### src/rtl/code_nco_gen_if.sv
// Control and replica-output bundle between the DLL/correlator side and the
// code NCO replica generator.
interface code_nco_gen_if;
    logic               en;
    logic               restart;
    logic [4:0]         prn;
    logic signed [31:0] correction;
    logic               corr_valid;
    logic               early;
    logic               prompt;
    logic               late;
    logic [9:0]         chip_index;
    logic               epoch;

    modport master (
        output en, restart, prn, correction, corr_valid,
        input  early, prompt, late, chip_index, epoch
    );

    modport slave (
        input  en, restart, prn, correction, corr_valid,
        output early, prompt, late, chip_index, epoch
    );
endinterface

### src/rtl/code_nco_gen.sv
// Code NCO and GPS C/A Gold-code replica generator: produces early/prompt/late
// chips at half-chip spacing, the chip index and a code-epoch strobe.
module code_nco_gen #(
    parameter int                 PHASE_W     = 32,
    parameter logic [PHASE_W-1:0] NOMINAL_FCW = 32'd536870912,
    parameter logic [PHASE_W-1:0] FCW_MAX     = 32'h8000_0000
) (
    input  logic           clk,
    input  logic           rst,
    code_nco_gen_if.slave  bus
);

    logic [PHASE_W-1:0]        acc;
    logic [PHASE_W-1:0]        fcw;
    logic                      half;
    logic [10:1]               g1;
    logic [10:1]               g2;
    logic [4:0]                prn_q;
    logic [9:0]                chip_index_p1;
    logic                      early_p1;
    logic                      prompt_p1;
    logic                      late_p1;
    logic                      epoch_p1;

    logic signed [PHASE_W+1:0] fcw_sum;
    logic [PHASE_W:0]          nco_sum;
    logic                      tick;
    logic [7:0]                taps;
    logic                      g1_fb;
    logic                      g2_fb;
    logic                      code_chip;

    // Clamp the corrected control word into [0, FCW_MAX].
    function automatic logic [PHASE_W-1:0] sat_fcw(input logic signed [PHASE_W+1:0] s);
        if (s < 0)
            return '0;
        else if (s > $signed({2'b00, FCW_MAX}))
            return FCW_MAX;
        else
            return s[PHASE_W-1:0];
    endfunction

    // G2 phase-selector pair {s1, s2} for PRN 1..32 (prn code 0..31).
    function automatic logic [7:0] g2_taps(input logic [4:0] p);
        logic [7:0] t;
        t = {4'd2, 4'd6};
        case (p)
            5'd0:  t = {4'd2, 4'd6};
            5'd1:  t = {4'd3, 4'd7};
            5'd2:  t = {4'd4, 4'd8};
            5'd3:  t = {4'd5, 4'd9};
            5'd4:  t = {4'd1, 4'd9};
            5'd5:  t = {4'd2, 4'd10};
            5'd6:  t = {4'd1, 4'd8};
            5'd7:  t = {4'd2, 4'd9};
            5'd8:  t = {4'd3, 4'd10};
            5'd9:  t = {4'd2, 4'd3};
            5'd10: t = {4'd3, 4'd4};
            5'd11: t = {4'd5, 4'd6};
            5'd12: t = {4'd6, 4'd7};
            5'd13: t = {4'd7, 4'd8};
            5'd14: t = {4'd8, 4'd9};
            5'd15: t = {4'd9, 4'd10};
            5'd16: t = {4'd1, 4'd4};
            5'd17: t = {4'd2, 4'd5};
            5'd18: t = {4'd3, 4'd6};
            5'd19: t = {4'd4, 4'd7};
            5'd20: t = {4'd5, 4'd8};
            5'd21: t = {4'd6, 4'd9};
            5'd22: t = {4'd1, 4'd3};
            5'd23: t = {4'd4, 4'd6};
            5'd24: t = {4'd5, 4'd7};
            5'd25: t = {4'd6, 4'd8};
            5'd26: t = {4'd7, 4'd9};
            5'd27: t = {4'd8, 4'd10};
            5'd28: t = {4'd1, 4'd6};
            5'd29: t = {4'd2, 4'd7};
            5'd30: t = {4'd3, 4'd8};
            5'd31: t = {4'd4, 4'd9};
            default: t = {4'd2, 4'd6};
        endcase
        return t;
    endfunction

    // NCO carry, LFSR feedback and current Gold-code chip.
    always_comb begin
        fcw_sum   = $signed({2'b00, NOMINAL_FCW})
                  + $signed({{(PHASE_W-30){bus.correction[31]}}, bus.correction});
        nco_sum   = {1'b0, acc} + {1'b0, fcw};
        tick      = bus.en & nco_sum[PHASE_W];
        taps      = g2_taps(prn_q);
        g1_fb     = g1[3] ^ g1[10];
        g2_fb     = g2[2] ^ g2[3] ^ g2[6] ^ g2[8] ^ g2[9] ^ g2[10];
        code_chip = g1[10] ^ g2[taps[7:4]] ^ g2[taps[3:0]];
    end

    // Frequency control word: nominal on reset, loop-corrected on corr_valid;
    // a restart deliberately leaves it untouched.
    always_ff @(posedge clk) begin
        if (!rst)
            fcw <= NOMINAL_FCW;
        else if (bus.corr_valid)
            fcw <= sat_fcw(fcw_sum);
    end

    // Phase accumulator, code generators and registered replica outputs.
    always_ff @(posedge clk) begin
        if (!rst || bus.restart) begin
            acc           <= '0;
            half          <= 1'b0;
            g1            <= '1;
            g2            <= '1;
            chip_index_p1 <= '0;
            early_p1      <= 1'b0;
            prompt_p1     <= 1'b0;
            late_p1       <= 1'b0;
            epoch_p1      <= 1'b0;
            prn_q         <= bus.prn;
        end else begin
            epoch_p1 <= 1'b0;
            if (bus.en) begin
                // Overflow wraps; residual phase is kept across the tick.
                acc <= nco_sum[PHASE_W-1:0];
            end
            if (tick) begin
                late_p1   <= prompt_p1;
                prompt_p1 <= early_p1;
                early_p1  <= code_chip;
                half      <= ~half;
                if (half) begin
                    if (chip_index_p1 == 10'd1022) begin
                        chip_index_p1 <= '0;
                        g1            <= '1;
                        g2            <= '1;
                        epoch_p1      <= 1'b1;
                    end else begin
                        chip_index_p1 <= chip_index_p1 + 10'd1;
                        g1            <= {g1[9:1], g1_fb};
                        g2            <= {g2[9:1], g2_fb};
                    end
                end
            end
        end
    end

    assign bus.early      = early_p1;
    assign bus.prompt     = prompt_p1;
    assign bus.late       = late_p1;
    assign bus.chip_index = chip_index_p1;
    assign bus.epoch      = epoch_p1;

endmodule

### src/flat_wrapper.sv
// flat-port wrapper written by rule: the top's interface ports become plain ports
module code_nco_gen_flat 
#(
    parameter int                 PHASE_W     = 32,
    parameter logic [PHASE_W-1:0] NOMINAL_FCW = 32'd536870912,
    parameter logic [PHASE_W-1:0] FCW_MAX     = 32'h8000_0000
)
  (clk, rst, bus_en, bus_restart, bus_prn, bus_correction, bus_corr_valid, bus_early, bus_prompt, bus_late, bus_chip_index, bus_epoch);
  code_nco_gen_if bus_i ();
  input  logic clk;
  input  logic rst;
  input wire logic [$bits(bus_i.en)-1:0] bus_en;
  input wire logic [$bits(bus_i.restart)-1:0] bus_restart;
  input wire logic [$bits(bus_i.prn)-1:0] bus_prn;
  input wire logic [$bits(bus_i.correction)-1:0] bus_correction;
  input wire logic [$bits(bus_i.corr_valid)-1:0] bus_corr_valid;
  output wire logic [$bits(bus_i.early)-1:0] bus_early;
  output wire logic [$bits(bus_i.prompt)-1:0] bus_prompt;
  output wire logic [$bits(bus_i.late)-1:0] bus_late;
  output wire logic [$bits(bus_i.chip_index)-1:0] bus_chip_index;
  output wire logic [$bits(bus_i.epoch)-1:0] bus_epoch;
  assign bus_i.en = bus_en;
  assign bus_i.restart = bus_restart;
  assign bus_i.prn = bus_prn;
  assign bus_i.correction = bus_correction;
  assign bus_i.corr_valid = bus_corr_valid;
  assign bus_early = bus_i.early;
  assign bus_prompt = bus_i.prompt;
  assign bus_late = bus_i.late;
  assign bus_chip_index = bus_i.chip_index;
  assign bus_epoch = bus_i.epoch;
  code_nco_gen #(.PHASE_W(PHASE_W), .NOMINAL_FCW(NOMINAL_FCW), .FCW_MAX(FCW_MAX)) u_core (.clk(clk), .rst(rst), .bus(bus_i));
endmodule
### config.mk
export PLATFORM = ihp-sg13g2
export DESIGN_NAME = code_nco_gen_flat
export DESIGN_NICKNAME = d
export VERILOG_FILES = /design/src/rtl/code_nco_gen_if.sv /design/src/rtl/code_nco_gen.sv /design/src/flat_wrapper.sv
export SDC_FILE = /design/constraint.sdc
export NUM_CORES = 1
export LEC_CHECK = 0
export BUFFER_PORTS_ARGS = -buffer_cell sg13g2_buf_2
export CELL_PAD_IN_SITES_DETAIL_PLACEMENT = 0
export CELL_PAD_IN_SITES_GLOBAL_PLACEMENT = 1
export CORE_ASPECT_RATIO = 0.9
export CORE_MARGIN = 17
export CORE_UTILIZATION = 48
export CTS_CLUSTER_SIZE = 6
export DETAILED_ROUTE_END_ITERATION = 6
export PLACE_DENSITY_LB_ADDON = 0.25
export SKIP_CTS_REPAIR_TIMING = 1
export SYNTH_ARGS = -nofsm -noshare
export SYNTH_HDL_FRONTEND = slang
export SYNTH_SLANG_ARGS = --single-unit
### constraint.sdc
create_clock -name clk -period 2.8 [get_ports clk]
set_input_delay 0.14 -clock clk [delete_from_list [all_inputs] [get_ports clk]]
set_output_delay 0.14 -clock clk [all_outputs]
set_load 0.005 [all_outputs]
==> results.sh, run 1 <==
export IMPL_port_buffers=55
export IMPL_die_area_sq_um=40600
export IMPL_cpMostUsedCell="a221oi_1"
export IMPL_cts_buffers=17
export IMPL_clock_latency_ps=300
export IMPL_syn_to_final_growth_pct=12.9
export IMPL_final_setup_tns_ps=0
export IMPL_synth_comb_area_leader="simple AND/OR/NAND/NOR gates"
export IMPL_wirelength_mm=25.1
export IMPL_syn_inst=949
export IMPL_via_per_inst=5.85
export IMPL_globalRouteOverflowTotal=0
export IMPL_diodes=0
export IMPL_clock_sinks=112
export IMPL_rsz0062_at_grt="false"
export IMPL_synth_common_cells="156 x nor2_1, 112 x dfrbpq_1, 73 x buf_1"
export IMPL_hold_viol=0
export IMPL_vias=6442
export IMPL_grt_max_degree=17
export IMPL_initial_core_util=0.494
export IMPL_dieWidth_microns=210
export IMPL_final_nets=1146
export IMPL_status="finished with violations"
export IMPL_grt_usage=0.0845
export IMPL_synth_compound_area_share=0.167
export IMPL_cts_htree_levels=4
export IMPL_antenna_found_initial=0
export IMPL_clock_path_buffers=2
export IMPL_dp_hpwl_mm=19.7
export IMPL_wl_metal2_mm=12.7
export IMPL_worst_hold_slack_ps=34.1
export IMPL_gp_congestion=0.497
export IMPL_avgSynthCellArea_sq_um=14.2
export IMPL_die_h_microns=193
export IMPL_violations="max-fanout violations"
export IMPL_path_clk_slew_ps=30
export IMPL_required_ps=2980
export IMPL_fin_crit_sh=0.859
export IMPL_max_stage_delay_ps=260
export IMPL_ant_nets=0
export IMPL_drv_fanout=1
export IMPL_yosysTopAreaCell="dfrbpq_1"
export IMPL_synth_seq_area_share=0.408
export IMPL_io_pins=56
export IMPL_syn_cell_area_sq_um=13400
export IMPL_firstDrtPassIters=4
export IMPL_tightest_slew_ps=369
export IMPL_fmax_mhz=416
export IMPL_cts_root_buffer="buf_8"
export IMPL_wire_per_inst_microns=22.8
export IMPL_maxSlewViolCount=0
export IMPL_slowest_stage="dfrbpq_1"
export IMPL_crit_buf_inv=2
export IMPL_yosys_area_share_simple=0.269
export IMPL_arrival_ps=2580
export IMPL_drtIter0Drc=436
export IMPL_ir_worst_vdd_mv=14.5
export IMPL_coreArea_sq_um=27200
export IMPL_top_layer="Metal5"
export IMPL_taps=0
export IMPL_p_leak_nw=815
export IMPL_relSlewSlack=0.853
export IMPL_cts_tree="built"
export IMPL_final_cell_area_sq_um=15200
export IMPL_grt_pass1_vias=6672
export IMPL_synthMuxAreaShare=0.0178
export IMPL_grt_pass1_wl_mm=40.6
export IMPL_row_count=41
export IMPL_setup_violations=0
export IMPL_placed_cell_area_sq_um=14400
export IMPL_start_kind="register"
export IMPL_ys_ff_latch=112
export IMPL_end_kind="register"
export IMPL_post_route_min_period_ps=2410
export IMPL_critical_path_top_delay_family="simple AND/OR/NAND/NOR gates"
export IMPL_power_density_nw_per_um2=250
export IMPL_route_metal3_wl_mm=12.1
export IMPL_ys_flop_type="dfrbpq_1"
export IMPL_ys_types=34
export IMPL_cap_violations=0
export IMPL_fin_skew_ps=6.83
export IMPL_critPathMaxFanout=7
export IMPL_wl_metal4_microns=296
export IMPL_hold_path_class="in2reg"
export IMPL_synth_xor_area_share=0.0680
export IMPL_path_cells="xnor2_1, nor4_2, nand4_1, nor4_1, a221oi_1, a221oi_1, a221oi_1, or2_1, buf_1, buf_1, nor3_1, o21ai_1"
export IMPL_drcViolationCount=0
export IMPL_yosysWarningCount=1
export IMPL_synth_top_area_frac=0.408
export IMPL_yosysMostFrequentCell="nor2_1"
export IMPL_drive_above_1_share=0.0699
export IMPL_ys_top_cells_by_area="dfrbpq_1 41%, nor2_1 8.4%, o21ai_1 4.8%"
export IMPL_criticalPathCategory="reg2reg"
==> worst min-delay path, delay by kind of cell <==
family / cells / cell delay, ps
compound gates: 1 / 70
buf+inv: 1 / 60
simple gates: 1 / 40
==> through the flow <==
step           utilization  setup WS, ps  cells  power, mW
2_1_floorplan            -           851   1060       2.42
3_3_place_gp         0.529           509   1084       2.50
3_5_place_dp         0.529           428   1084       2.50
4_1_cts              0.557           426   1101       3.81
5_1_grt              0.558           165   1102       3.90
6_report             0.558           394   1102       3.79
==> flip-flops by register name (all words and copies together), names as in the netlist <==
name and count:
u_core.acc 32, u_core.bus.chip_index 10, u_core.bus.early 1, u_core.bus.epoch 1, u_core.bus.late 1, u_core.bus.prompt 1, u_core.fcw 32, u_core.g1 10
u_core.g2 10, u_core.half 1, u_core.prn_q 5, u_core.taps 8
==> final timing paths <==
check                                     start                       endpoint  slack [ps]  cells after the start
setup / recovery    u_core.fcw[14]$_SDFFE_PN0P_      u_core.g2[5]$_SDFFE_PP1P_         390                     12
hold / removal               bus_correction[28]    u_core.fcw[28]$_SDFFE_PN0P_          30                      3
setup reg to reg    u_core.fcw[14]$_SDFFE_PN0P_      u_core.g2[5]$_SDFFE_PP1P_         390                     12
hold reg to reg   u_core.bus.early$_SDFFE_PP0P_  u_core.bus.early$_SDFFE_PP0P_         310                      2
==> power breakdown <==
group / switching [mW] / total, mW / internal (mW)
logic: 0.158 / 0.263 / 0.105
registers: 0.0382 / 2.22 / 2.18
clock network: 0.450 / 1.31 / 0.856
total: 0.646 / 3.79 / 3.14
==> metal layers <==
metal	GRT usage	up-vias
Metal5	0	-
Metal4	0.000559	2
Metal3	0.147	67
Metal2	0.196	2838
Metal1	-	3535
==> layout make-up <==
class	instances	area, sq um
fillers	1560	12000
multi-input cells	715	7020
flip-flops and latches	112	5490
repair buffers	114	936
tie cells	112	813
clock buffers	17	749
inverters	32	174
==> cell usage in the layout (no fill, tap or decap), drive strengths merged, types with 4 or more instances in the layout <==
cell type,count
nor2,157
buf,130
dfrbpq,112
tiehi,112
o21ai,71
a21oi,67
nand2,64
a22oi,45
nor3,39
and2,38
xnor2,37
inv,32
nand3,28
xor2,26
a221oi,21
or2,19
nand2b,16
a21o,16
nand4,14
nor4,14
nand3b,12
mux2,9
and3,8
nor2b,4
or3,4
==> cells by family after synthesis <==
| group | after synthesis |
|---|---|
| AOI/OAI and AO/OA | 220 |
| and+or+nand+nor | 421 |
| buffers and inverters | 121 |
| other | 1 |
| xor gates and xnor gates | 63 |
| DFF | 112 |
| muxes | 11 |
Power figures use the tool's default switching activity.
==> inputs of run 2 (changes only) <==
--- a/config.mk
+++ b/config.mk
@@ -8,7 +8,6 @@
 export BUFFER_PORTS_ARGS = -buffer_cell sg13g2_buf_2
 export CELL_PAD_IN_SITES_DETAIL_PLACEMENT = 0
 export CELL_PAD_IN_SITES_GLOBAL_PLACEMENT = 1
-export CORE_ASPECT_RATIO = 0.9
 export CORE_MARGIN = 17
 export CORE_UTILIZATION = 48
 export CTS_CLUSTER_SIZE = 6
==> results.sh, run 2 (same netlist as run 1, synthesis figures left out) <==
export IMPL_criticalPathCategory="reg2reg"
export IMPL_ant_nets=0
export IMPL_tightest_slew_ps=347
export IMPL_clock_sinks=112
export IMPL_cts_buffers=17
export IMPL_dieWidth_microns=201
export IMPL_clock_latency_ps=310
export IMPL_fin_crit_sh=0.859
export IMPL_swShare=0.170
export IMPL_path_clk_slew_ps=30
export IMPL_die_h_microns=201
export IMPL_drive_above_1_share=0.0697
export IMPL_firstDrtPassIters=4
export IMPL_dp_hpwl_mm=19.0
export IMPL_initial_core_util=0.495
export IMPL_setup_violations=0
export IMPL_required_ps=2990
export IMPL_antenna_found_initial=0
export IMPL_post_route_min_period_ps=2400
export IMPL_layout_setup_ws_ps=395
export IMPL_io_pins=56
export IMPL_p_leak_nw=805
export IMPL_power_density_nw_per_um2=249
export IMPL_grt_pass1_wl_mm=39.4
export IMPL_relSlewSlack=0.862
export IMPL_wire_per_inst_microns=21.9
export IMPL_globalRouteOverflowTotal=0
export IMPL_hold_viol=0
export IMPL_ir_worst_vdd_mv=3.76
export IMPL_r2r_slack_ps=400
export IMPL_final_nets=1148
export IMPL_wirelength_mm=24.2
export IMPL_final_core_util=0.560
export IMPL_diodes=0
export IMPL_rr_endpoint="u_core.g2[2]$_SDFFE_PP1P_"
export IMPL_syn_to_final_growth_pct=13.0
export IMPL_maxSlewViolCount=0
export IMPL_crit_reg2reg_launch="u_core.fcw[14]$_SDFFE_PN0P_"
export IMPL_pre_cts_slack_ps=395
export IMPL_fin_skew_ps=13.5
export IMPL_intPower_mw=3.14
export IMPL_status="finished with violations"
export IMPL_cts_htree_levels=4
export IMPL_die_area_sq_um=40500
export IMPL_drcViolationCount=0
export IMPL_critPathMaxFanout=8
export IMPL_gp_congestion=0.504
export IMPL_vias=6483
export IMPL_arrival_ps=2590
export IMPL_r2r_worst_path_cells=12
export IMPL_row_count=43
export IMPL_drv_fanout=1
export IMPL_end_kind="register"
export IMPL_cts_root_buffer="buf_8"
export IMPL_drtIter0Drc=397
export IMPL_start_kind="register"
export IMPL_cts_tree="built"
export IMPL_clock_path_buffers=2
export IMPL_reg_top3="u_core.acc: 32 flops, u_core.fcw: 32 flops"
export IMPL_via_per_inst=5.87
export IMPL_port_buffers=55
export IMPL_clkPwrFrac=0.345
export IMPL_combPwrFrac=0.069
export IMPL_taps=0
export IMPL_coreArea_sq_um=27200
export IMPL_power_net_switching_mw=0.645
export IMPL_final_setup_tns_ps=0
export IMPL_cap_violations=0
export IMPL_grt_usage=0.0820
export IMPL_fmax_mhz=416
export IMPL_whs_path_depth=3
export IMPL_cp_startpoint="u_core.fcw[14]$_SDFFE_PN0P_"
export IMPL_mostFrequentLayoutCells="156 x nor2_1, 112 x dfrbpq_1, 112 x tiehi"
export IMPL_crit_path_end="u_core.g2[2]$_SDFFE_PP1P_"
export IMPL_grt_pass1_vias=6612
export IMPL_final_common_cell="nor2_1"
export IMPL_grt_max_degree=17
export IMPL_hold_path_class="in2reg"
export IMPL_rsz0062_at_grt="false"
export IMPL_p_seq_frac=0.586
export IMPL_violations="max-fanout violations"
## run 2: changes by cell type in the layout (fill, tap and decap cells not counted), sizes merged
cell / delta
buf: +2
## run 2: worst min-delay path by stage
| stage | startpoint | endpoint | slack [ps] |
|---|---|---|---|
| after floorplan | rst | u_core.fcw[29]$_SDFFE_PN1P_ | 200 |
| after global placement | rst | u_core.fcw[29]$_SDFFE_PN1P_ | 300 |
| after detailed placement | rst | u_core.fcw[29]$_SDFFE_PN1P_ | 310 |
| after CTS | rst | u_core.fcw[29]$_SDFFE_PN1P_ | -30 |
| after global routing | bus_correction[24] | u_core.fcw[24]$_SDFFE_PN0P_ | 10 |
| final | bus_correction[26] | u_core.fcw[26]$_SDFFE_PN0P_ | 40 |
## run 2: worst max-delay path, cell delays in order, from the launching register on
cell and delay [ps]:
dfrbpq_1 270, xnor2_1 130, nor4_2 210, nand4_1 240
nor3_1 140, a221oi_1 150, a221oi_1 250, a221oi_1 210
or2_1 230, buf_1 150, buf_1 140, nor3_1 110
o21ai_1 70
## run 2: cell type report
type                            count  area (sq um)
Inverter                           32           174
Sequential cell                   112          5490
Timing Repair Buffer              116           951
Clock buffer                       17           749
Multi-Input combinational cell    715          7020
Fill cell                        1561         12000
Tie cell                          112           813
## run 2: through the flow
step / hold slack (ps) / area (sq um) / power (mW) / instances
4_1_cts: -30.4 / 15200 / 3.81 / 1103
6_report: 35.4 / 15200 / 3.79 / 1104
5_1_grt: 12.3 / 15200 / 3.90 / 1104
3_5_place_dp: 310 / 14400 / 2.49 / 1086
3_3_place_gp: 305 / 14400 / 2.49 / 1086
2_1_floorplan: 204 / 14300 / 2.42 / 1060
## run 2: per-layer routing
metal	global-route usage	wire [microns]	vias up
Metal1	-	-	3535
Metal2	0.191	12300	2861
Metal3	0.142	11600	87
Metal4	0	297	0
Metal5	0	0	-
## run 2: power groups by stage
stage	clock network [mW]	logic, mW	registers (mW)
floorplan	0	0.212	2.21
global placement	0	0.257	2.24
detailed placement	0	0.256	2.24
CTS	1.33	0.257	2.22
global route	1.39	0.294	2.22
finish	1.31	0.260	2.22
